This design was run with modified .lib files in place of the original ASAP7 PDK's. Gate delays, capacitances and power were changed (see the excerpt below), so these are not the results of the original ASAP7. The PDK's .lef, .gds and wire RC files are unchanged.

--- src/rtl/led_seq_pkg.sv ---
// rtl/led_seq_pkg.sv - shared enums, PWM constants and helpers for the key/LED sequencer.
package led_seq_pkg;

  typedef enum logic [1:0] {
    MODE_OFF   = 2'd0,
    MODE_BLINK = 2'd1,
    MODE_ALT   = 2'd2,
    MODE_COUNT = 2'd3
  } mode_t;

  typedef enum logic [1:0] {
    SPEED_NORMAL = 2'd0,
    SPEED_FAST   = 2'd1,
    SPEED_SLOW   = 2'd2
  } speed_t;

  localparam int PWM_PERIOD = 16;
  localparam int PWM_BITS   = $clog2(PWM_PERIOD);
  localparam logic [PWM_BITS-1:0] PWM_ON = PWM_BITS'(4);

  function automatic int unsigned speed_period(speed_t s, int unsigned tick);
    case (s)
      SPEED_FAST: return tick / 2;
      SPEED_SLOW: return 2 * tick;
      default:    return tick;
    endcase
  endfunction

  function automatic speed_t next_speed(speed_t s);
    case (s)
      SPEED_NORMAL: return SPEED_FAST;
      SPEED_FAST:   return SPEED_SLOW;
      default:      return SPEED_NORMAL;
    endcase
  endfunction

  function automatic mode_t next_mode(mode_t m);
    return mode_t'(m + 2'd1);
  endfunction

  function automatic logic [1:0] led_decode(mode_t m, logic [1:0] phase);
    case (m)
      MODE_BLINK: return phase[0] ? 2'b11 : 2'b00;
      MODE_ALT:   return phase[0] ? 2'b10 : 2'b01;
      MODE_COUNT: return phase;
      default:    return 2'b00;
    endcase
  endfunction

endpackage

--- src/rtl/led_mode_sequencer_key_debounce.sv ---
// rtl/led_mode_sequencer_key_debounce.sv - key_debounce: synchroniser, debounce counter
// and single-cycle press pulse for one active-low key.
module key_debounce #(
  parameter int DEBOUNCE_CYCLES = 1000000
) (
  input  logic sys_clk,
  input  logic sys_rst,
  input  logic key,
  output logic press
);

  localparam int DW = $clog2(DEBOUNCE_CYCLES + 1);
  localparam logic [DW-1:0] LAST = DW'(DEBOUNCE_CYCLES - 1);

  logic          sync1;
  logic          sync2;
  logic          stable;
  logic          stable_prev;
  logic [DW-1:0] cnt;

  always_ff @(posedge sys_clk or negedge sys_rst) begin
    if (!sys_rst) begin
      sync1       <= 1'b1;
      sync2       <= 1'b1;
      stable      <= 1'b1;
      stable_prev <= 1'b1;
      cnt         <= '0;
      press       <= 1'b0;
    end else begin
      sync1       <= key;
      sync2       <= sync1;
      stable_prev <= stable;
      // Press is a registered falling edge of the accepted level.
      press       <= stable_prev & ~stable;
      if (sync2 == stable) begin
        cnt <= '0;
      end else if (cnt == LAST) begin
        stable <= sync2;
        cnt    <= '0;
      end else begin
        cnt <= cnt + 1'b1;
      end
    end
  end

endmodule

--- src/rtl/led_mode_sequencer.sv ---
// rtl/led_mode_sequencer.sv - key-driven LED mode/speed sequencer top.
// Optional LED_DIM_EN adds a 25% duty PWM dimmer on lit LEDs.
module led_mode_sequencer
  import led_seq_pkg::*;
#(
  parameter int DEBOUNCE_CYCLES = 1000000,
  parameter int TICK_CYCLES     = 25000000
) (
  input  logic       sys_clk,
  input  logic       sys_rst,
  input  logic [1:0] keys,
  output logic [1:0] leds,
  output logic [1:0] mode,
  output logic [1:0] speed
);

  localparam int CW = $clog2(2 * TICK_CYCLES);

  logic          press0;
  logic          press1;
  logic          restart;
  logic          tick;
  logic [CW-1:0] last_cnt;
  logic [CW-1:0] tick_cnt;
  logic [1:0]    phase;
  logic [1:0]    pattern;
  mode_t         mode_q;
  speed_t        speed_q;

  key_debounce #(.DEBOUNCE_CYCLES(DEBOUNCE_CYCLES)) u_key0 (
    .sys_clk (sys_clk),
    .sys_rst (sys_rst),
    .key     (keys[0]),
    .press   (press0)
  );

  key_debounce #(.DEBOUNCE_CYCLES(DEBOUNCE_CYCLES)) u_key1 (
    .sys_clk (sys_clk),
    .sys_rst (sys_rst),
    .key     (keys[1]),
    .press   (press1)
  );

  always_comb begin
    last_cnt = CW'(speed_period(speed_q, TICK_CYCLES) - 1);
    restart  = press0 | press1;
    tick     = (mode_q != MODE_OFF) && (tick_cnt == last_cnt);
  end

  always_ff @(posedge sys_clk or negedge sys_rst) begin
    if (!sys_rst) begin
      mode_q   <= MODE_OFF;
      speed_q  <= SPEED_NORMAL;
      tick_cnt <= '0;
      phase    <= 2'd0;
      pattern  <= 2'b00;
    end else begin
      if (press0) mode_q <= next_mode(mode_q);
      if (press1) speed_q <= next_speed(speed_q);
      // A single restart covers simultaneous presses on both keys.
      if (restart || mode_q == MODE_OFF) begin
        tick_cnt <= '0;
        phase    <= 2'd0;
      end else if (tick) begin
        tick_cnt <= '0;
        phase    <= phase + 2'd1;
      end else begin
        tick_cnt <= tick_cnt + 1'b1;
      end
      pattern <= led_decode(mode_q, phase);
    end
  end

  assign mode  = mode_q;
  assign speed = speed_q;

`ifdef LED_DIM_EN
  logic [PWM_BITS-1:0] pwm_cnt;

  always_ff @(posedge sys_clk or negedge sys_rst) begin
    if (!sys_rst) pwm_cnt <= '0;
    else          pwm_cnt <= pwm_cnt + 1'b1;
  end

  assign leds = pattern & {2{pwm_cnt < PWM_ON}};
`else
  assign leds = pattern;
`endif

endmodule

--- config.mk ---
export PLATFORM = asap7
export DESIGN_NAME = led_mode_sequencer
export DESIGN_NICKNAME = d
export VERILOG_FILES = /design/src/rtl/led_seq_pkg.sv /design/src/rtl/led_mode_sequencer_key_debounce.sv /design/src/rtl/led_mode_sequencer.sv
export SDC_FILE = /design/constraint.sdc
export NUM_CORES = 1
export LEC_CHECK = 0
export ABC_CLOCK_PERIOD_IN_PS = 440
export BUFFER_PORTS_ARGS = -buffer_cell BUFx2_ASAP7_75t_R
export CORE_ASPECT_RATIO = 2
export CORE_UTILIZATION = 40
export CORNER = TC
export DETAILED_ROUTE_END_ITERATION = 7
export GPL_TIMING_DRIVEN = 0
export PLACE_DENSITY = 0.61
export SKIP_CTS_REPAIR_TIMING = 1
export SLEW_MARGIN = 0
export SYNTH_ARGS = -nofsm -noshare
export SYNTH_HDL_FRONTEND = slang
export SYNTH_SLANG_ARGS = --single-unit
export TC_NLDM_LIB_FILES = /design/modified/asap7sc7p5t_AO_RVT_TT_nldm_211120.lib /design/modified/asap7sc7p5t_INVBUF_RVT_TT_nldm_220122.lib /design/modified/asap7sc7p5t_OA_RVT_TT_nldm_211120.lib /design/modified/asap7sc7p5t_SIMPLE_RVT_TT_nldm_211120.lib /design/modified/asap7sc7p5t_SEQ_RVT_TT_nldm_220123.lib
--- constraint.sdc ---
# times in ps, capacitances in fF
create_clock -name sys_clk -period 440 [get_ports sys_clk]
set_clock_uncertainty 10 [all_clocks]
set_input_delay 44 -clock sys_clk [delete_from_list [all_inputs] [get_ports sys_clk]]
set_output_delay 44 -clock sys_clk [all_outputs]
set_load 0.5 [all_outputs]
--- asap7_excerpts/config.mk ---
# From asap7/config.mk (excerpt)
# The design's config.mk overrides what is set with ?=.
export DONT_USE_CELLS          = *x1p*_ASAP7* *xp*_ASAP7*
export DONT_USE_CELLS          += SDF* ICG*
export PLACE_DENSITY ?= 0.60
export MIN_ROUTING_LAYER       ?= M2
export MIN_CLK_ROUTING_LAYER   ?= M4
export MAX_ROUTING_LAYER       ?= M7
--- asap7_excerpts/tech.lef ---
# From asap7/lef/asap7_tech_1x_201209.lef (excerpt)
LAYER M1
  TYPE ROUTING ;
  DIRECTION VERTICAL ;
  PITCH 0.036 ;
  WIDTH 0.018 ;
END M1
LAYER M2
  TYPE ROUTING ;
  DIRECTION HORIZONTAL ;
  WIDTH 0.018 ;
  PITCH 0.045 0.036 ;
END M2
LAYER M3
  TYPE ROUTING ;
  DIRECTION VERTICAL ;
  PITCH 0.036 ;
  WIDTH 0.018 ;
END M3
LAYER M4
  TYPE ROUTING ;
  DIRECTION HORIZONTAL ;
  PITCH 0.048 ;
  WIDTH 0.024 ;
END M4
LAYER M5
  TYPE ROUTING ;
  DIRECTION VERTICAL ;
  PITCH 0.048 ;
  WIDTH 0.024 ;
END M5
LAYER M6
  TYPE ROUTING ;
  DIRECTION HORIZONTAL ;
  PITCH 0.064 ;
  WIDTH 0.032 ;
END M6
LAYER M7
  TYPE ROUTING ;
  DIRECTION VERTICAL ;
  PITCH 0.064 ;
  WIDTH 0.032 ;
  TYPE ROUTING ;
  DIRECTION VERTICAL ;
END M7
# From asap7/lef/asap7sc7p5t_28_R_1x_220121a.lef (excerpt)
SITE asap7sc7p5t
  CLASS CORE ;
  SIZE 0.054 BY 0.270 ;
END asap7sc7p5t
--- asap7_excerpts/setRC.tcl ---
# From asap7/setRC.tcl (excerpt)
# kohm/um and fF/um, for estimates until the routed wires are extracted.
set_layer_rc -layer M2 -resistance 4.62311E-02 -capacitance 1.84542E-01
set_layer_rc -layer M3 -resistance 3.63251E-02 -capacitance 1.53955E-01
set_layer_rc -layer M4 -resistance 2.03083E-02 -capacitance 1.89434E-01
set_layer_rc -layer M5 -resistance 1.93005E-02 -capacitance 1.71593E-01
set_layer_rc -layer M6 -resistance 1.18619E-02 -capacitance 1.76146E-01
set_layer_rc -layer M7 -resistance 1.25311E-02 -capacitance 1.47030E-01
set_wire_rc -signal -resistance 3.23151E-02 -capacitance 1.73323E-01
set_wire_rc -clock -resistance 5.13971E-02 -capacitance 1.44549E-01
--- asap7_excerpts/modified/cells.lib ---
/* Modified .lib (not the original ASAP7 values) */
/* Excerpt of the modified library that the flow read. Cells: for some kinds of gate, the type with
   the most total area after synthesis of run 1. Some cells of the worst setup path after layout of
   run 1 are included. Some of that path's arcs have their delay table, with only the index points
   near the path's slews and loads. Where several tables fit an arc's edges, the slowest sets its
   delay; tables that set no delay on this path are left out. Further tables are examples, with
   their first few index points only. All files have the units and conditions of the first.
   Everything else is left out. */
/* /design/modified/asap7sc7p5t_AO_RVT_TT_nldm_211120.lib (modified) */
library (asap7sc7p5t_AO_RVT_TT_nldm_211120) {
  delay_model : table_lookup;
  capacitive_load_unit (1,ff);
  leakage_power_unit : "1pW";
  time_unit : "1ps";
  voltage_unit : "1V";
  nom_voltage : 0.7;
  lu_table_template (delay_template_7x7_x1) {
    variable_1 : input_net_transition;
    variable_2 : total_output_net_capacitance;
  }
  cell (AO21x1_ASAP7_75t_R) {
    area : 0.08748;
    leakage_power () {
      value : 168.653;
    }
    pin (Y) {
      direction : output;
      function : "(A1 * A2) + (B)";
      timing () {
        related_pin : "A1";
        timing_sense : positive_unate;
        timing_type : combinational;
        cell_rise (delay_template_7x7_x1) {
          index_1 ("5, 10, 20");
          index_2 ("0.72, 1.44");
          values ( \
            "21.0356, 25.1644", \
            "22.4334, 26.5601", \
            "25.0009, 29.132" \
          );
        }
      }
    }
    pin (A1) {
      direction : input;
      capacitance : 0.528224;
      rise_capacitance : 0.528224;
      fall_capacitance : 0.520105;
    }
    pin (A2) {
      direction : input;
      capacitance : 0.541519;
      rise_capacitance : 0.541519;
      fall_capacitance : 0.541129;
    }
    pin (B) {
      direction : input;
      capacitance : 0.5422;
      rise_capacitance : 0.536284;
      fall_capacitance : 0.5422;
    }
  }
}
/* /design/modified/asap7sc7p5t_INVBUF_RVT_TT_nldm_220122.lib (modified) */
library (asap7sc7p5t_INVBUF_RVT_TT_nldm_211120) {
  lu_table_template (delay_template_7x7_x1) {
    variable_1 : input_net_transition;
    variable_2 : total_output_net_capacitance;
  }
  cell (BUFx2_ASAP7_75t_R) {
    area : 0.0729;
    leakage_power () {
      value : 178.718;
    }
    pin (Y) {
      direction : output;
      function : "A";
      timing () {
        related_pin : "A";
        timing_sense : positive_unate;
        timing_type : combinational;
        cell_fall (delay_template_7x7_x1) {
          index_1 ("10, 20");
          index_2 ("1.44, 2.88, 5.76, 11.52");
          values ( \
            "20.5574, 23.6892, 29.0579, 38.9301", \
            "24.311, 27.3555, 32.6558, 42.6321" \
          );
        }
      }
    }
    pin (A) {
      direction : input;
      capacitance : 0.42208;
      rise_capacitance : 0.42208;
      fall_capacitance : 0.422042;
    }
  }
  cell (INVx1_ASAP7_75t_R) {
    area : 0.04374;
    leakage_power () {
      value : 92.5974;
    }
    pin (Y) {
      direction : output;
      function : "!A";
      timing () {
        related_pin : "A";
        timing_sense : negative_unate;
        timing_type : combinational;
        cell_rise (delay_template_7x7_x1) {
          index_1 ("5, 10, 20");
          index_2 ("0.72, 1.44, 2.88");
          values ( \
            "5.31851, 7.57776, 11.9931", \
            "6.69851, 8.94424, 13.3309", \
            "8.92676, 11.7568, 16.2967" \
          );
        }
      }
    }
    pin (A) {
      direction : input;
      capacitance : 0.477345;
      rise_capacitance : 0.477345;
      fall_capacitance : 0.477128;
    }
  }
}
/* /design/modified/asap7sc7p5t_OA_RVT_TT_nldm_211120.lib (modified) */
library (asap7sc7p5t_OA_RVT_TT_nldm_211120) {
  lu_table_template (delay_template_7x7_x1) {
    variable_1 : input_net_transition;
    variable_2 : total_output_net_capacitance;
  }
  cell (OAI21x1_ASAP7_75t_R) {
    area : 0.11664;
    leakage_power () {
      value : 208.727;
    }
    pin (Y) {
      direction : output;
      function : "(!A1 * !A2) + (!B)";
      timing () {
        related_pin : "A1";
        timing_sense : negative_unate;
        timing_type : combinational;
        cell_rise (delay_template_7x7_x1) {
          index_1 ("5, 10, 20");
          index_2 ("0.72, 1.44, 2.88");
          values ( \
            "11.9847, 15.2904, 21.8512", \
            "13.7444, 17.0833, 23.6855", \
            "17.3944, 20.9067, 27.5318" \
          );
        }
      }
    }
    pin (A1) {
      direction : input;
      capacitance : 1.09015;
      rise_capacitance : 1.09015;
      fall_capacitance : 1.07511;
    }
    pin (A2) {
      direction : input;
      capacitance : 0.933447;
      rise_capacitance : 0.933447;
      fall_capacitance : 0.933374;
    }
    pin (B) {
      direction : input;
      capacitance : 1.22568;
      rise_capacitance : 1.22358;
      fall_capacitance : 1.22568;
    }
  }
}
/* /design/modified/asap7sc7p5t_SIMPLE_RVT_TT_nldm_211120.lib (modified) */
library (asap7sc7p5t_SIMPLE_RVT_TT_nldm_211120) {
  lu_table_template (delay_template_7x7_x1) {
    variable_1 : input_net_transition;
    variable_2 : total_output_net_capacitance;
  }
  power_lut_template (power_template_7x7_x1) {
    variable_1 : input_transition_time;
    variable_2 : total_output_net_capacitance;
  }
  cell (AND2x2_ASAP7_75t_R) {
    area : 0.08748;
    pin (Y) {
      direction : output;
      function : "(A * B)";
      timing () {
        related_pin : "B";
        timing_sense : positive_unate;
        timing_type : combinational;
        cell_rise (delay_template_7x7_x1) {
          index_1 ("5, 10, 20");
          index_2 ("1.44, 2.88");
          values ( \
            "23.6526, 28.0596", \
            "25.6712, 30.0698", \
            "29.3899, 33.7561" \
          );
        }
      }
    }
    pin (A) {
      direction : input;
      capacitance : 0.410827;
      rise_capacitance : 0.410827;
      fall_capacitance : 0.399588;
    }
    pin (B) {
      direction : input;
      capacitance : 0.447374;
      rise_capacitance : 0.447121;
      fall_capacitance : 0.447374;
    }
  }
  cell (AND3x1_ASAP7_75t_R) {
    area : 0.08748;
    leakage_power () {
      value : 170.284;
    }
    pin (Y) {
      direction : output;
      function : "(A * B * C)";
      internal_power () {
        related_pin : "C";
        rise_power (power_template_7x7_x1) {
          index_1 ("5, 10, 20");
          index_2 ("0.72, 1.44");
          values ( \
            "0.136533, 0.142488", \
            "0.132043, 0.137726", \
            "0.125424, 0.13058" \
          );
        }
      }
    }
    pin (A) {
      direction : input;
      capacitance : 0.501292;
      rise_capacitance : 0.500737;
      fall_capacitance : 0.501292;
    }
    pin (B) {
      direction : input;
      capacitance : 0.470063;
      rise_capacitance : 0.470063;
      fall_capacitance : 0.459936;
    }
    pin (C) {
      direction : input;
      capacitance : 0.469446;
      rise_capacitance : 0.469446;
      fall_capacitance : 0.458385;
    }
  }
  cell (MAJx2_ASAP7_75t_R) {
    area : 0.13122;
    leakage_power () {
      value : 245.801;
    }
    pin (Y) {
      direction : output;
      function : "(A * B) + (A * C) + (B * C)";
      timing () {
        related_pin : "A";
        timing_sense : positive_unate;
        timing_type : combinational;
        cell_rise (delay_template_7x7_x1) {
          index_1 ("5, 10, 20");
          index_2 ("1.44, 2.88");
          values ( \
            "23.333, 27.4733", \
            "24.9213, 29.0534", \
            "28.4041, 32.5201" \
          );
        }
      }
    }
    pin (A) {
      direction : input;
      capacitance : 0.460166;
      rise_capacitance : 0.459886;
      fall_capacitance : 0.460166;
    }
    pin (B) {
      direction : input;
      capacitance : 0.868337;
      rise_capacitance : 0.861453;
      fall_capacitance : 0.868337;
    }
    pin (C) {
      direction : input;
      capacitance : 0.738438;
      rise_capacitance : 0.738438;
      fall_capacitance : 0.737797;
    }
  }
  cell (NAND2x1_ASAP7_75t_R) {
    area : 0.08748;
    leakage_power () {
      value : 112.22;
    }
    pin (Y) {
      direction : output;
      function : "(!A) + (!B)";
      timing () {
        related_pin : "A";
        timing_sense : negative_unate;
        timing_type : combinational;
        cell_rise (delay_template_7x7_x1) {
          index_1 ("5, 10");
          index_2 ("0.72, 1.44");
          values ( \
            "13.2827, 17.0769", \
            "15.4784, 19.3971" \
          );
        }
      }
      internal_power () {
        related_pin : "B";
        rise_power (power_template_7x7_x1) {
          index_1 ("5, 10, 20");
          index_2 ("0.72, 1.44, 2.88");
          values ( \
            "0.246247, 0.256042, 0.263976", \
            "0.236559, 0.244234, 0.253111", \
            "0.226976, 0.232815, 0.241661" \
          );
        }
      }
    }
    pin (A) {
      direction : input;
      capacitance : 0.871361;
      rise_capacitance : 0.871361;
      fall_capacitance : 0.839494;
    }
    pin (B) {
      direction : input;
      capacitance : 0.871491;
      rise_capacitance : 0.870182;
      fall_capacitance : 0.871491;
    }
  }
  cell (NOR2x1_ASAP7_75t_R) {
    area : 0.08748;
    leakage_power () {
      value : 146.072;
    }
    pin (Y) {
      direction : output;
      function : "(!A * !B)";
      timing () {
        related_pin : "A";
        timing_sense : negative_unate;
        timing_type : combinational;
        cell_rise (delay_template_7x7_x1) {
          index_1 ("5, 10");
          index_2 ("0.72, 1.44");
          values ( \
            "7.02708, 9.15136", \
            "8.16553, 10.3066" \
          );
        }
      }
    }
    pin (A) {
      direction : input;
      capacitance : 0.75102;
      rise_capacitance : 0.722807;
      fall_capacitance : 0.75102;
    }
    pin (B) {
      direction : input;
      capacitance : 0.762885;
      rise_capacitance : 0.762885;
      fall_capacitance : 0.761033;
    }
  }
  cell (OR3x1_ASAP7_75t_R) {
    area : 0.08748;
    leakage_power () {
      value : 142.253;
    }
    pin (Y) {
      direction : output;
      function : "(A) + (B) + (C)";
      timing () {
        related_pin : "C";
        timing_sense : positive_unate;
        timing_type : combinational;
        cell_fall (delay_template_7x7_x1) {
          index_1 ("10, 20, 40");
          index_2 ("1.44, 2.88");
          values ( \
            "42.1453, 49.8211", \
            "44.833, 52.4771", \
            "49.6361, 57.333" \
          );
        }
      }
    }
    pin (A) {
      direction : input;
      capacitance : 0.449547;
      rise_capacitance : 0.449547;
      fall_capacitance : 0.447953;
    }
    pin (B) {
      direction : input;
      capacitance : 0.420327;
      rise_capacitance : 0.411725;
      fall_capacitance : 0.420327;
    }
    pin (C) {
      direction : input;
      capacitance : 0.420544;
      rise_capacitance : 0.411139;
      fall_capacitance : 0.420544;
    }
  }
  cell (OR5x1_ASAP7_75t_R) {
    area : 0.11664;
    pin (Y) {
      direction : output;
      function : "(A) + (B) + (C) + (D) + (E)";
      timing () {
        related_pin : "E";
        timing_sense : positive_unate;
        timing_type : combinational;
        cell_fall (delay_template_7x7_x1) {
          index_1 ("20, 40");
          index_2 ("0.72, 1.44, 2.88");
          values ( \
            "62.4551, 68.2938, 77.6848", \
            "66.6226, 72.4789, 81.8567" \
          );
        }
      }
    }
    pin (A) {
      direction : input;
      capacitance : 0.392662;
      rise_capacitance : 0.392662;
      fall_capacitance : 0.391626;
    }
    pin (B) {
      direction : input;
      capacitance : 0.356947;
      rise_capacitance : 0.348199;
      fall_capacitance : 0.356947;
    }
    pin (C) {
      direction : input;
      capacitance : 0.355685;
      rise_capacitance : 0.346685;
      fall_capacitance : 0.355685;
    }
    pin (D) {
      direction : input;
      capacitance : 0.356163;
      rise_capacitance : 0.347351;
      fall_capacitance : 0.356163;
    }
    pin (E) {
      direction : input;
      capacitance : 0.384517;
      rise_capacitance : 0.375067;
      fall_capacitance : 0.384517;
    }
  }
  cell (TIEHIx1_ASAP7_75t_R) {
    area : 0.04374;
    leakage_power () {
      value : 1.94657;
    }
    pin (H) {
      direction : output;
      function : "1";
    }
  }
  cell (XOR2x2_ASAP7_75t_R) {
    area : 0.16038;
    leakage_power () {
      value : 349.371;
    }
    pin (Y) {
      direction : output;
      function : "(A * !B) + (!A * B)";
      timing () {
        related_pin : "B";
        timing_sense : negative_unate;
        timing_type : combinational;
        when : "A";
        cell_rise (delay_template_7x7_x1) {
          index_1 ("20, 40, 80");
          index_2 ("1.44, 2.88, 5.76");
          values ( \
            "42.2681, 46.513, 53.8033", \
            "48.8496, 53.1682, 60.4538", \
            "58.2418, 62.4844, 69.7645" \
          );
        }
      }
    }
    pin (A) {
      direction : input;
      capacitance : 0.718253;
      rise_capacitance : 0.654535;
      fall_capacitance : 0.718253;
    }
    pin (B) {
      direction : input;
      capacitance : 0.758184;
      rise_capacitance : 0.758184;
      fall_capacitance : 0.752183;
    }
  }
}
/* /design/modified/asap7sc7p5t_SEQ_RVT_TT_nldm_220123.lib (modified) */
library (asap7sc7p5t_SEQ_RVT_TT_nldm_220123) {
  lu_table_template (delay_template_7x7) {
    variable_1 : input_net_transition;
    variable_2 : total_output_net_capacitance;
  }
  power_lut_template (passive_power_template_7x1) {
    variable_1 : input_transition_time;
  }
  cell (DFFASRHQNx1_ASAP7_75t_R) {
    area : 0.37908;
    leakage_power () {
      value : 620.393;
    }
    pin (QN) {
      direction : output;
      function : "IQN";
      timing () {
        related_pin : "CLK";
        timing_sense : non_unate;
        timing_type : rising_edge;
        cell_fall (delay_template_7x7) {
          index_1 ("20, 40, 80");
          index_2 ("2.88, 5.76");
          values ( \
            "48.4452, 57.4443", \
            "52.2425, 61.2443", \
            "57.7504, 66.7547" \
          );
        }
      }
    }
    pin (CLK) {
      direction : input;
      capacitance : 0.444383;
      rise_capacitance : 0.444383;
      fall_capacitance : 0.442652;
      internal_power () {
        when : "(!D * !RESETN * !SETN * !QN)";
        rise_power (passive_power_template_7x1) {
          index_1 ("5, 10, 20");
          values ( \
            "0.331097, 0.327494, 0.321443" \
          );
        }
      }
    }
    pin (D) {
      direction : input;
      capacitance : 0.539212;
      rise_capacitance : 0.539212;
      fall_capacitance : 0.536405;
    }
    pin (RESETN) {
      direction : input;
      capacitance : 0.710198;
      rise_capacitance : 0.710198;
      fall_capacitance : 0.707831;
    }
    pin (SETN) {
      direction : input;
      capacitance : 1.03627;
      rise_capacitance : 1.03415;
      fall_capacitance : 1.03627;
    }
    ff (IQN,IQNN) {
      clear : "!SETN";
      clocked_on : "CLK";
      next_state : "!D";
      preset : "!RESETN";
    }
  }
}
(results with the modified .lib)
== Cells and area after synthesis of run 1, for the excerpt's cell types ==
Instances and area
  DFFASRHQNx1: count 84, area 31.843 µm²
  AND3x1: count 53, area 4.636 µm²
  NAND2x1: count 46, area 4.024 µm²
  OR3x1: count 31, area 2.712 µm²
  XOR2x2: count 12, area 1.925 µm²
  INVx1: count 34, area 1.487 µm²
  OAI21x1: count 12, area 1.400 µm²
  AND2x2: count 15, area 1.312 µm²
  BUFx2: count 12, area 0.875 µm²
  OR5x1: count 7, area 0.816 µm²
  NOR2x1: count 9, area 0.787 µm²
  AO21x1: count 7, area 0.612 µm²
  MAJx2: count 1, area 0.131 µm²
  TIEHIx1: count 1, area 0.044 µm²
  other types (15): count 64, area 6.926 µm²
  total: count 388, area 59.530 µm²

== Cell delays on the worst setup path of the routed design of run 1 ==
With extracted wires. A load is pins plus wire; the timer also models wire resistance, so a delay can differ from the table's value at that load.
Start of the path
  path kind: register to register
  launch clock arrival: 63.6 ps
Arcs
  DFFASRHQNx1: timing arc CLK to QN, edges rise to fall, wire delay to the input 0.0 ps, input transition 25.0 ps, load capacitance 3.64 fF, arc delay 51.6 ps, output arrival 115.1 ps
  OR5x1: timing arc E to Y, edges fall to fall, wire delay to the input 0.3 ps, input transition 29.8 ps, load capacitance 0.46 fF, arc delay 62.4 ps, output arrival 177.8 ps
  BUFx2: timing arc A to Y, edges fall to fall, wire delay to the input 0.0 ps, input transition 17.9 ps, load capacitance 6.19 fF, arc delay 32.3 ps, output arrival 210.1 ps
  OR3x1: timing arc A to Y, edges fall to fall, wire delay to the input 0.4 ps, input transition 27.0 ps, load capacitance 5.02 fF, arc delay 62.6 ps, output arrival 273.2 ps
  OR2x2: timing arc A to Y, edges fall to fall, wire delay to the input 0.3 ps, input transition 54.6 ps, load capacitance 0.44 fF, arc delay 41.2 ps, output arrival 314.7 ps
  BUFx2: timing arc A to Y, edges fall to fall, wire delay to the input 0.0 ps, input transition 11.5 ps, load capacitance 5.13 fF, arc delay 27.9 ps, output arrival 342.6 ps
  OR3x1: timing arc C to Y, edges fall to fall, wire delay to the input 1.1 ps, input transition 23.9 ps, load capacitance 2.59 fF, arc delay 51.8 ps, output arrival 395.5 ps
  XOR2x2: timing arc B to Y, edges fall to rise, wire delay to the input 0.1 ps, input transition 32.4 ps, load capacitance 0.65 fF, arc delay 44.0 ps, output arrival 439.7 ps
  AND2x2: timing arc B to Y, edges rise to rise, wire delay to the input 0.1 ps, input transition 10.7 ps, load capacitance 0.64 fF, arc delay 23.5 ps, output arrival 463.2 ps
At the end point
  data arrival time: 463.2 ps
  data required time: 481.6 ps
  path slack: 18.4 ps

(results with the modified .lib)
==> impl.org, run 1 <==
** Outcome
- The run finished, with violations left.
- The checks that failed: negative hold slack.

** Timing
- Setup repair after global routing left no endpoint under its margin.
- Number of setup violations in the final report :: 0
- Endpoints failing hold :: 4
- The worst path needs 422 ps of the cycle, external delays included.
- Hold Slack :: -1.01 ps
- Period utilisation layout :: 0.958
- Top achievable clock speed :: 2.37 GHz
- At the pin with the least slew margin, the transition time is 128 ps.
- Setup total negative slack on the finished layout was measured at 0 ps.
- The number of max-slew violations in the final report was 0.
- Headroom to the max-slew limit :: 0.601

** Setup path
- Endpoint type of the worst setup path :: flop
- STA puts the critical path data required time at 482 ps.
- For the worst setup path, the data arrival time is 463 ps.
- The cell family contributing the most delay on the critical path is simple AND/OR/NAND/NOR gates.
- Cell-by-cell trace of the critical path :: OR5x1 > BUFx2 > OR3x1 > OR2x2 > BUFx2 > OR3x1 > XOR2x2 > AND2x2
- The critical path contains buffers and inverters numbering 2 combined.
- In this run the worst path has a maximum fanout of 8.
- The largest individual stage delay along the critical path comes from the cell OR3x1.
- The critical path is of the flop to flop type.
- Delay of the slowest cell on the worst path :: 63 ps
- Critical Path Source Type :: flop

** Die
- The initial utilization of the core area, before any placement, comes to 0.408.
- 10 I/O pins were placed.
- The die covers 205 sq um.
- Core box area :: 146 sq um
- Number of rows in the core area :: 63
- From left edge to right edge, the die measures 10.6 microns.
- The die is 19.3 microns tall.

** Clock tree
- The clock net in this run drives a total of 84 sinks.
- Clk Tree Root Cell :: BUFx4
- Num CTS Buffers :: 9
- The later pin in the worst-skew pair is clocked with a latency of 65 ps.
- The clock passes through at most 2 buffers.
- The clock tree synthesis step divided the H-tree into 3 levels.
- TritonCTS built the clock tree.
- Clock edge transition at the registers on the reported setup and hold paths :: 27 ps

** Flow run
- Max-cap viol count :: 0

** Finish
- Counting the fill cells in the layout gives 761.
- From synthesis to final layout, the design area changed by 17.3%.
- In the final layout, the share of cells above drive strength 1 is 0.213.
- In the final design database the tool counted 502 nets.
- Count of placed standard cells in the final layout, fillers left out :: 629
- The number of antenna diodes in the final layout is 0.

** Global routing
- Overall fraction of global-route tracks in use :: 0.0662
- Global-route wire length before repair :: 1720 microns
- Entering global routing, the biggest net connects 45 pins.
- The number of global-route vias before repair came to 3,701.
- Summed over all layers, the global routing overflow is 0.

** Drt
- M3 wire length :: 623 microns
- After detailed routing, the M4 layer carries 34 microns of wire.
- In the routed layout, each cell is associated on average with a via count of 5.99.
- For this run, the detailed router's first-pass iteration total came to 4.
- In this run, the number of DRC markers left after iteration 0 of detailed routing was 85.
- Average wire per cell in the routed design :: 1.62 microns
- The routed layout has 3,767 vias.
- Drt drc :: 0
- Wirelength, routed :: 1020 microns
- Uppermost routed layer :: M5
- DRT M2 WL :: 335 microns
- Post-DRT Antenna Nets :: 0

** Placed design
- Global placer's final weighted congestion :: 0.530
- Buffers added on ports :: 9
- Post-detail-place hpwl :: 745 microns
- Number of placed instances, taps included :: 607

** Power
- Summed over all cells, the static leakage comes to 76.3 nW.
- Total power of the final layout :: 0.000313 W
- For this design the ratio of total power to cell area is 4480 nW/um^2.
- IR analysis of the VDD net gives a maximum drop of 0.00235 V.

** Synth
- For this run, the number of Yosys warnings is 1.
- Synthesis produced a netlist whose cell count is 388.
- Syn avg cell area :: 0.153 sq um
- Counting flops and latches in the post-synthesis netlist gives 84.
- For this run, the leading register cell type out of synthesis is DFFASRHQNx1.
- Counting flops with an async set or reset pin after synthesis yields a share of 1.00.
- Mapped cell area :: 59.5 sq um
- The share of the Yosys chip area taken by registers is 0.535.
- The synthesized netlist contains 29 unique library cells.

** Hold path
- Class of the tightest hold or removal check :: primary input to asynchronous set/reset pin
[layer usage]
| layer | vias to the layer above | track usage |
|---|---|---|
| M1 | 1453 | - |
| M2 | 2181 | 0.120 |
| M3 | 115 | 0.158 |
| M4 | 18 | 0.0116 |
| M5 | 0 | 0.0285 |
| M6 | 0 | 0 |
| M7 | - | 0 |
[cells in the mapped netlist, types with 3 or more instances]
library cell  number  share of area
AOI21x1            3         0.0059
AND5x1             3         0.0059
AND4x1             7          0.012
OA21x2             6          0.010
INVx1             34          0.025
AND2x2            15          0.022
NOR2x1             9          0.013
DFFASRHQNx1       84           0.53
OAI21x1           12          0.024
OR4x1             11          0.019
OR5x1              7          0.014
BUFx2             12          0.015
XNOR2x2            4          0.011
OA211x2            5         0.0098
NAND2x1           46          0.068
OR2x2             18          0.026
AO21x1             7          0.010
OR3x1             31          0.046
XOR2x2            12          0.032
AND3x1            53          0.078
[per-stage QoR]
step / hold WS, ps / instance area (sq um) / setup slack [ps] / util
floorplan: 16.1 / 63.2 / 42.5 / -
global route: 1.37 / 69.8 / 8.15 / 0.478
CTS: -29.2 / 69.4 / 12.3 / 0.475
detailed placement: 20.9 / 67.8 / 18.2 / 0.464
finish: -1.01 / 69.8 / 18.4 / 0.478
global placement: 20.4 / 67.5 / 19.5 / 0.462
[worst register-to-register path: stages, from the launching register on]
cell,delay [ps]
DFFASRHQNx1,52
OR5x1,63
BUFx2,32
OR3x1,63
OR2x2,42
BUFx2,28
OR3x1,53
XOR2x2,44
AND2x2,24
[placed cells by master (no fill, tap or decap), drive strengths merged, types with 9 or more instances in the layout]
master     Yosys  routed
NAND2         46      46
DFFASRHQN     84      84
TIEHI          1      84
AND3          53      53
INV           34      39
OR4           11      11
BUF           13      40
OR3           31      31
OAI21         12      12
OR2           18      18
AND2          16      16
NOR2           9       9
XOR2          12      12
[worst paths after layout]
check / startpoint / cells after the start / slack (ps) / endpoint
min in group sys_clk: keys[1] / 3 / 6 / u_key1.sync1
max: tick_cnt[0] / 8 / 18 / tick_cnt[20]
min reg2reg: u_key1.stable_prev / 1 / 19 / u_key1.press
min: sys_rst / 1 / -1 / tick_cnt[23]
max reg2reg: tick_cnt[0] / 8 / 18 / tick_cnt[20]
max in group asynchronous: sys_rst / 2 / 321 / u_key0.sync1
[power breakdown]
part | switching, W | internal (W) | total, W | leakage (nW)
combinational | 0.0000120 | 0.00000695 | 0.0000190 | 48.0
sequential | 0.00000195 | 0.000158 | 0.000160 | 25.8
clock | 0.0000736 | 0.0000607 | 0.000134 | 2.55
total | 0.0000876 | 0.000225 | 0.000313 | 76.3
[flip-flops by register name, indices dropped and copies added (netlist names), 2 cells and up]
signal	flops
tick_cnt	26
leds	2
speed	2
u_key0.cnt	20
mode	2
u_key1.cnt	20
phase	2
[logic make-up (layout without fill, tap and decap cells)]
family,Yosys count,in the layout,synth area share
AOI/OAI and AO/OA,37,37,0.0693
adders and majority gates,1,1,0.00220
other,1,84,0.000735
xor gates and xnor gates,17,17,0.0460
and+or+nand+nor,201,201,0.306
buffers and inverters,47,79,0.0411
DFF,84,84,0.535
[cell type report]
class,count,area (sq um),area share
multi-input cells,256,25.2,0.361
clock buffers,11,1.12,0.0161
repair buffers,16,1.46,0.0209
inverters,34,1.49,0.0213
clock inverters,5,0.408,0.00585
flip-flops and latches,84,31.8,0.456
well taps,126,3.67,0.0526
plain buffers,13,0.962,0.0138
tie cells,84,3.67,0.0526
Power figures use the tool's default switching activity.
==> run 2, diff against run 1 <==
PLACE_DENSITY = not set   (was 0.61)
PLACE_DENSITY_LB_ADDON = 0.08   (was not set)
(results with the modified .lib)
==> run 2 against run 1 <==
The run now ends clean; first-iteration DRC count increased by 51%; flip-flop and latch count unchanged; fmax decreased by 0.59%; combinational power increased by 8%; critical path depth unchanged; register-to-register slack got worse by 2 ps; sequential power about the same; non-clock buffer count increased by 3; clock-buffer cell count decreased by 2.
==> impl.org, run 2 (synthesis gave the netlist of run 1 again) <==
** Power
- The peak supply drop is 0.00178 V (-24%).
- Leakage power total :: 76.8 nW (+0.58%)
- Cell area power density :: 4360 nW/um^2 (-2.7%)

** Finish
- Commonest cells after routing, fill and taps aside :: DFFASRHQNx1 (84), TIEHIx1 (84), AND3x1 (53), NAND2x1 (46), INVx1 (34)
- Post-layout util :: 0.480 (+0.00230)
- The post-layout instance count excluding filler cells was 632 (+0.48%).
- Most flop-heavy register :: tick_cnt
- The post-layout net count is 505 (+0.60%).
- Max FFs per register :: 26 (unchanged)
- The largest registers in the layout are tick_cnt (26), u_key0.cnt (20), u_key1.cnt (20).
- The layout cell share with drive strength beyond 1 came to 0.217 (+0.00467).
- The area growth from synthesis to layout is 17.9%.
- The diode insertion count for antenna repair came to 0 (unchanged).

** Drt
- The via count is 3,778 (+0.29%).
- Post-DRT Antenna Nets :: 0 (unchanged)
- The DRC violation count after routing is 0 (unchanged).
- The number of design-rule violations left by the first detailed-router iteration is 128 (+51%).
- DRT M2 WL :: 349 microns (+4.2%)
- The total length of routed M4 wires came to 36 microns (+5.9%).
- Wirelength, routed :: 1040 microns (+2.1%)
- Detailed-route vias per instance :: 5.98 (-0.18%)
- Average wire per cell in the routed design :: 1.65 microns (+1.6%)
- M3 wire length :: 636 microns (+2.1%)
- Pre-antenna DRT Iters :: 3 (-1)

** Outcome
- Status :: finished, final reports clean

** Die
- Number of rows in the core area :: 63 (unchanged)
- The floorplan core area was 146 sq um (unchanged).
- The number of primary I/O pins was 10 (unchanged).
- Effective utilization at floorplan :: 0.408 (unchanged)
- Overall die width :: 10.6 microns (unchanged)
- The floorplan die area was 205 sq um (unchanged).
- Die height :: 19.3 microns (unchanged)

** Timing
- The final critical-path required period came to 424 ps (+2.50 ps).
- Setup tns final :: 0 ps (unchanged)
- The final clock period utilization by the worst path came to 0.964 (+0.00568).
- Tightest Pin Transition :: 77.3 ps (-50.5 ps)
- Max-slew violation total from the final report :: 0 (unchanged)
- Number of setup violations in the final report :: 0 (unchanged)
- Headroom to the max-slew limit :: 0.759 (+0.158)
- Unrepaired setup endpoints after global routing :: no
- The maximum clock rate is 2.36 GHz (-0.59%).
- The count of endpoints failing hold in the final timing report is 0 (-4).
- Final worst slack :: 15.9 ps (-2.50 ps)

** Hold path
- Worst hold path startpoint :: keys[1]
- Hold Path End :: u_key1.sync1
- Depth of the worst hold-timing path :: 3
- Class of the tightest hold or removal check :: primary input to flop

** Setup path
- In this run the critical register-to-register path is launched from tick_cnt[0].
- Crit path max fanout :: 10 (+2)
- Depth of the worst register-to-register path :: 8 (unchanged)
- The required time reported for the critical path endpoint came to 489 ps (+8 ps).
- The endpoint identified for the worst register-to-register timing path is tick_cnt[18].
- The data arrival at the endpoint of the critical path was 473 ps (+10 ps).
- By startpoint and endpoint, the worst setup path is classified as flop to flop.
- Critical Path Source Type :: flop
- Endpoint type of the worst setup path :: flop
- Minimum setup slack among reg-to-reg paths :: 16 ps (-2 ps)

** Placed design
- Buffers added on ports :: 9 (unchanged)
- The number of cells in the design after placement is 608 (+0.16%).
- The pre-CTS setup slack is 8.75 ps (-9.45 ps).
- Post-detail-place hpwl :: 754 microns (+1.2%)
- Global placer's final weighted congestion :: 0.513 (-3.2%)

** Clock tree
- The maximum buffer depth of the clock tree is 2 (unchanged).
- The H-tree level count was 3 (unchanged).
- CTS tree :: done
- Clk Tree Root Cell :: BUFx4
- Clk sinks :: 84 (unchanged)
- The clock latency on the worst-skew pair was 64 ps (about the same).
- The total clock buffers created by CTS came to 9 (unchanged).
- The clock-pin transition on the worst setup and hold timing paths came to 26 ps (about the same).

** Flow run
- The number of max-capacitance violations reported is 0 (unchanged).

** Global routing
- Vias in the first global route :: 3,636 (-1.8%)
- Pin count of the biggest net entering global routing :: 44 (-2.2%)
- The overall routing resource usage came to 0.0661 (-0.0000902).
- The overflow left after global routing came to 0 (unchanged).
- The first-pass GRT wire length came to 1720 microns (about the same).
## run 2: changes by cell type in the layout (fill, tap and decap cells not counted), sizes merged
cell	previous run	this run
BUF	40	41
INV	39	41
## run 2: worst max-delay path by stage
stage | start | end | slack, ps | cells after the start
after CTS | tick_cnt[0] | tick_cnt[18] | 5 | 8
after global placement | tick_cnt[0] | tick_cnt[25] | 9 | 8
after floorplan | u_key1.cnt[0] | u_key1.cnt[19] | 42 | 7
after detailed placement | tick_cnt[0] | tick_cnt[18] | 9 | 8
after global routing | tick_cnt[0] | tick_cnt[18] | 2 | 8
final | tick_cnt[0] | tick_cnt[18] | 16 | 8
## run 2: stage by stage
| stage | power, W | cell area [sq um] | hold slack (ps) |
|---|---|---|---|
| final | 0.000306 | 70.2 | 7.29 |
| after global routing | 0.000318 | 70.2 | 2.63 |
| after CTS | 0.000309 | 69.6 | -34.3 |
| after detailed placement | 0.000185 | 68.1 | 20.8 |
| after global placement | 0.000182 | 67.5 | 20.4 |
| after floorplan | 0.000176 | 63.2 | 16.1 |
## run 2: power breakdown
group,switching [W],internal [W],leakage (nW)
Combinational,0.0000122,0.00000835,48.6
Clock,0.0000740,0.0000516,2.33
Sequential,0.00000195,0.000158,25.8
Total,0.0000882,0.000218,76.8
## run 2: layout make-up
cell class / count / area (sq um)
Buffer: 13 / 0.962
Sequential cell: 84 / 31.8
Inverter: 34 / 1.49
Timing Repair Buffer: 19 / 1.91
Clock inverter: 7 / 0.496
Fill cell: 783 / 75.9
Clock buffer: 9 / 0.919
Tie cell: 84 / 3.67
Tap cell: 126 / 3.67
Multi-Input combinational cell: 256 / 25.2
## run 2: metal layers
layer,part of all wire,up-vias,GRT usage
M1,-,1458,-
M2,0.33,2198,0.120
M3,0.61,104,0.159
M4,0.035,18,0.0146
M5,0.020,0,0.0227
M6,0,0,0
M7,0,-,0
## run 2: critical path: stages, from the launching register on
cell	delay, ps
DFFASRHQNx1	51
OR5x1	63
BUFx2	32
OR3x1	39
OR5x1	80
OA21x2	37
BUFx2	31
BUFx2	38
AND2x2	33
==> run 3, diff against run 2 <==
SYNTH_HIERARCHICAL = 1   (was not set)
SYNTH_MINIMUM_KEEP_SIZE = 0   (was not set)
(results with the modified .lib)
==> run 3 against run 2 <==
Global-route usage grew 0.27 points; critical path depth shrank 2; via count grew 14%; sequential power is essentially flat; setup slack gained 6.3 ps; die area grew 6.1%; register-to-register slack gained 6 ps; cell area grew 5.6%; combinational power shrank 3%; final cell count grew 7.3%; fmax grew 1.5%; critical path type unchanged.
==> impl.org, run 3 <==
** Outcome
- Status :: finished, final reports clean

** Finish
- The layout cell share with drive strength beyond 1 came to 0.214 (-0.00389).
- Max FFs per register :: 26 (unchanged)
- In the layout the commonest cells are DFFASRHQNx1 (84), TIEHIx1 (84), INVx1 (59), AND3x1 (44), OR4x1 (30).
- Fin nets :: 547 (+8.3%)
- Most flop-heavy register :: tick_cnt
- The largest registers in the layout are tick_cnt (26), u_key0/cnt (20), u_key1/cnt (20).
- Number of inserted diodes :: 0 (unchanged)
- The fraction of the core area covered by cells at the end of the flow was 0.477 (-0.00374).
- Area growth from synthesis to layout :: 16.1%

** Synth
- Syn avg cell area :: 0.146 sq um (-4.6%)
- Count of different cell masters after synthesis :: 28 (-3.4%)
- For this run, the leading register cell type out of synthesis is DFFASRHQNx1.
- Most common cell in the netlist :: DFFASRHQNx1
- The number of storage elements in the synthesis netlist was 84 (unchanged).
- Mapped cell area :: 63.8 sq um (+7.2%)
- Post-synthesis async set-or-reset flop share :: 1.00 (unchanged)
- Sorting the synthesized cells by area gives the leading types as DFFASRHQNx1 (50%), AND3x1 (6.0%), OR4x1 (4.8%), INVx1 (4.0%), NAND2x1 (3.7%).
- The biggest area contributor in the post-synthesis netlist is DFFASRHQNx1.
- Yosys top cell area share :: 0.499 (-0.0358)
- By count the netlist is led by DFFASRHQNx1 (84), INVx1 (59), AND3x1 (44), OR4x1 (30), NAND2x1 (27).
- The count of mapped cells out of synthesis came to 436 (+12%).
- The sequential cell area fraction in the yosys report was 0.499 (-0.0358).
- Yosys warning count :: 34 (+33)

** Setup path
- The slack of the worst reg-to-reg path was 22 ps (+6 ps).
- The worst setup path is launched from a flop.
- The required time reported for the critical path endpoint was 481 ps (-8 ps).
- The data arrival at the endpoint of the critical path is 459 ps (-14 ps).
- The setup path with the least slack is of type flop to flop.
- Crit path max fanout :: 8 (-2)
- The worst setup path is captured at a flop.

** Placed design
- The HPWL after detailed placement was 862 microns (+14%).
- The placer's final routability congestion estimate is 0.547 (+6.5%).
- Buffers added on ports :: 9 (unchanged)

** Drt
- The DRC violation count after routing came to 0 (unchanged).
- The ratio of routed vias to standard cells was 6.33 (+5.9%).
- Uppermost routed layer :: M5
- The length of routed M3 wiring came to 705 microns (+11%).
- The routed length per instance came to 1.73 microns (+5.1%).
- Post-DRT Antenna Nets :: 0 (unchanged)
- The total length of routed wires was 1180 microns (+13%).
- DRT M2 WL :: 404 microns (+16%)
- Count of vias placed by the detailed router :: 4,293 (+14%)
- M4 wire length :: 45 microns (+25%)
- The first-pass iteration count of the detailed router was 4 (+1).
- Count of routing violations after the opening detailed-route iteration :: 92 (-28%)

** Clock tree
- The total clock buffers created by CTS came to 9 (unchanged).
- Worst-case clock buffer depth :: 2 (unchanged)
- CTS H-tree lvls :: 3 (unchanged)
- Clock latency of the later-clocked register in the worst-skew pair :: 65 ps (about the same)
- CTS tree :: done
- Clk Tree Root Cell :: BUFx4
- The TritonCTS sink count came to 84 (unchanged).
- The clock-pin transition on the worst setup and hold timing paths came to 27 ps (about the same).

** Timing
- The number of max-slew violations in the final report came to 0 (unchanged).
- Headroom to the max-slew limit :: 0.560 (-0.198)
- The final clock period utilization by the worst path was 0.950 (-0.0142).
- Setup repair after global routing left no endpoint under its margin.
- The sum of negative setup slack came to 0 ps (unchanged).
- Top achievable clock speed :: 2.39 GHz (+1.5%)
- The count of endpoints failing hold in the final timing report is 0 (unchanged).
- The number of setup violations in the final report is 0 (unchanged).
- The final critical-path required period came to 418 ps (-6.25 ps).
- Tightest Pin Transition :: 141 ps (+63.4 ps)

** Die
- The cell row count is 65 (+3.2%).
- The number of primary I/O pins is 10 (unchanged).
- The floorplan core area came to 155 sq um (+6.4%).
- The die boundary width is 10.9 microns (+2.9%).
- The effective utilization at floorplan was 0.411 (+0.00290).
- Die height :: 19.9 microns (+3.2%)
- The floorplan die area is 217 sq um (+6.1%).

** Power
- The power per cell area was 4260 nW/um^2 (-2.2%).
- The leakage power figure is 81.8 nW (+6.5%).
- The peak supply drop came to 0.00147 V (-17%).
- The overall power of the completed layout came to 0.000316 W (+3.2%).

** Global routing
- Global-route wire length before repair :: 1930 microns (+12%)
- Pin count of the biggest net entering global routing :: 45 (+2.3%)
- The overall routing resource usage came to 0.0688 (+0.00273).
- The number of global-route vias before repair was 3,945 (+8.5%).
- The overflow left after global routing came to 0 (unchanged).

** Hold path
- Class of the tightest hold or removal check :: primary input to flop

** Flow run
- Max-cap viol count :: 0 (unchanged)
-- run 3: cell types whose count changed after synthesis, moves of 7 or more --
cell     change
INVx1       +25
OR4x1       +19
AO21x1       +7
NAND2x1     -19
AND3x1       -9
-- run 3: kinds of logic after synthesis --
kind of cell / synth area share
simple gates: 0.292
other cells: 0.00206
xor+xnor: 0.0402
buf+inv: 0.0596
compound gates: 0.107
flops: 0.499
-- run 3: layer usage --
layer,up-vias,track usage
M7,-,0
M6,0,0
M5,0,0.0232
M4,13,0.0110
M3,131,0.164
M2,2520,0.132
M1,1629,-
-- run 3: area by class of cell --
type | instances | area [sq um]
fill | 805 | 81.3
sequential | 84 | 31.8
multi-input combinational | 274 | 28.0
tap | 130 | 3.79
tie | 84 | 3.67
inverter | 59 | 2.58
timing repair buffer | 15 | 1.36
buffer | 16 | 1.22
clock buffer | 10 | 1.02
clock inverter | 6 | 0.569
-- run 3: where the power goes --
group | total [W] | switching [W] | internal [W]
sequential | 0.000160 | 0.00000178 | 0.000158
clock | 0.000136 | 0.0000780 | 0.0000585
combinational | 0.0000199 | 0.0000122 | 0.00000764
total | 0.000316 | 0.0000920 | 0.000224
-- run 3: through the flow --
stage               hold WS, ps  cell area, sq um  cells  worst slack (ps)
global route              0.247              74.1    678              14.4
CTS                       -30.8              73.7    673              25.6
detailed placement         20.8              72.1    657              31.4
finish                     5.90              74.1    678              22.1
floorplan                  16.1              67.3    517              63.2
global placement           20.7              71.8    656              32.2
-- run 3: final timing paths --
kind                                     from                  to  cells after the start
max                               tick_cnt[1]        tick_cnt[20]                      6
min                                   keys[1]        u_key1/sync1                      3
max reg2reg                       tick_cnt[1]        tick_cnt[20]                      6
min reg2reg                u_key1/stable_prev        u_key1/press                      1
max in group asynchronous             sys_rst  u_key0/stable_prev                      3
min in group asynchronous             sys_rst        tick_cnt[14]                      2
-- run 3: critical path: stages (launching register included) --
cell and delay, ps:
DFFASRHQNx1 50, OR5x1 86, OR4x2 86, OR3x1 57, OR4x1 60, NAND2x1 19
OA211x2 33
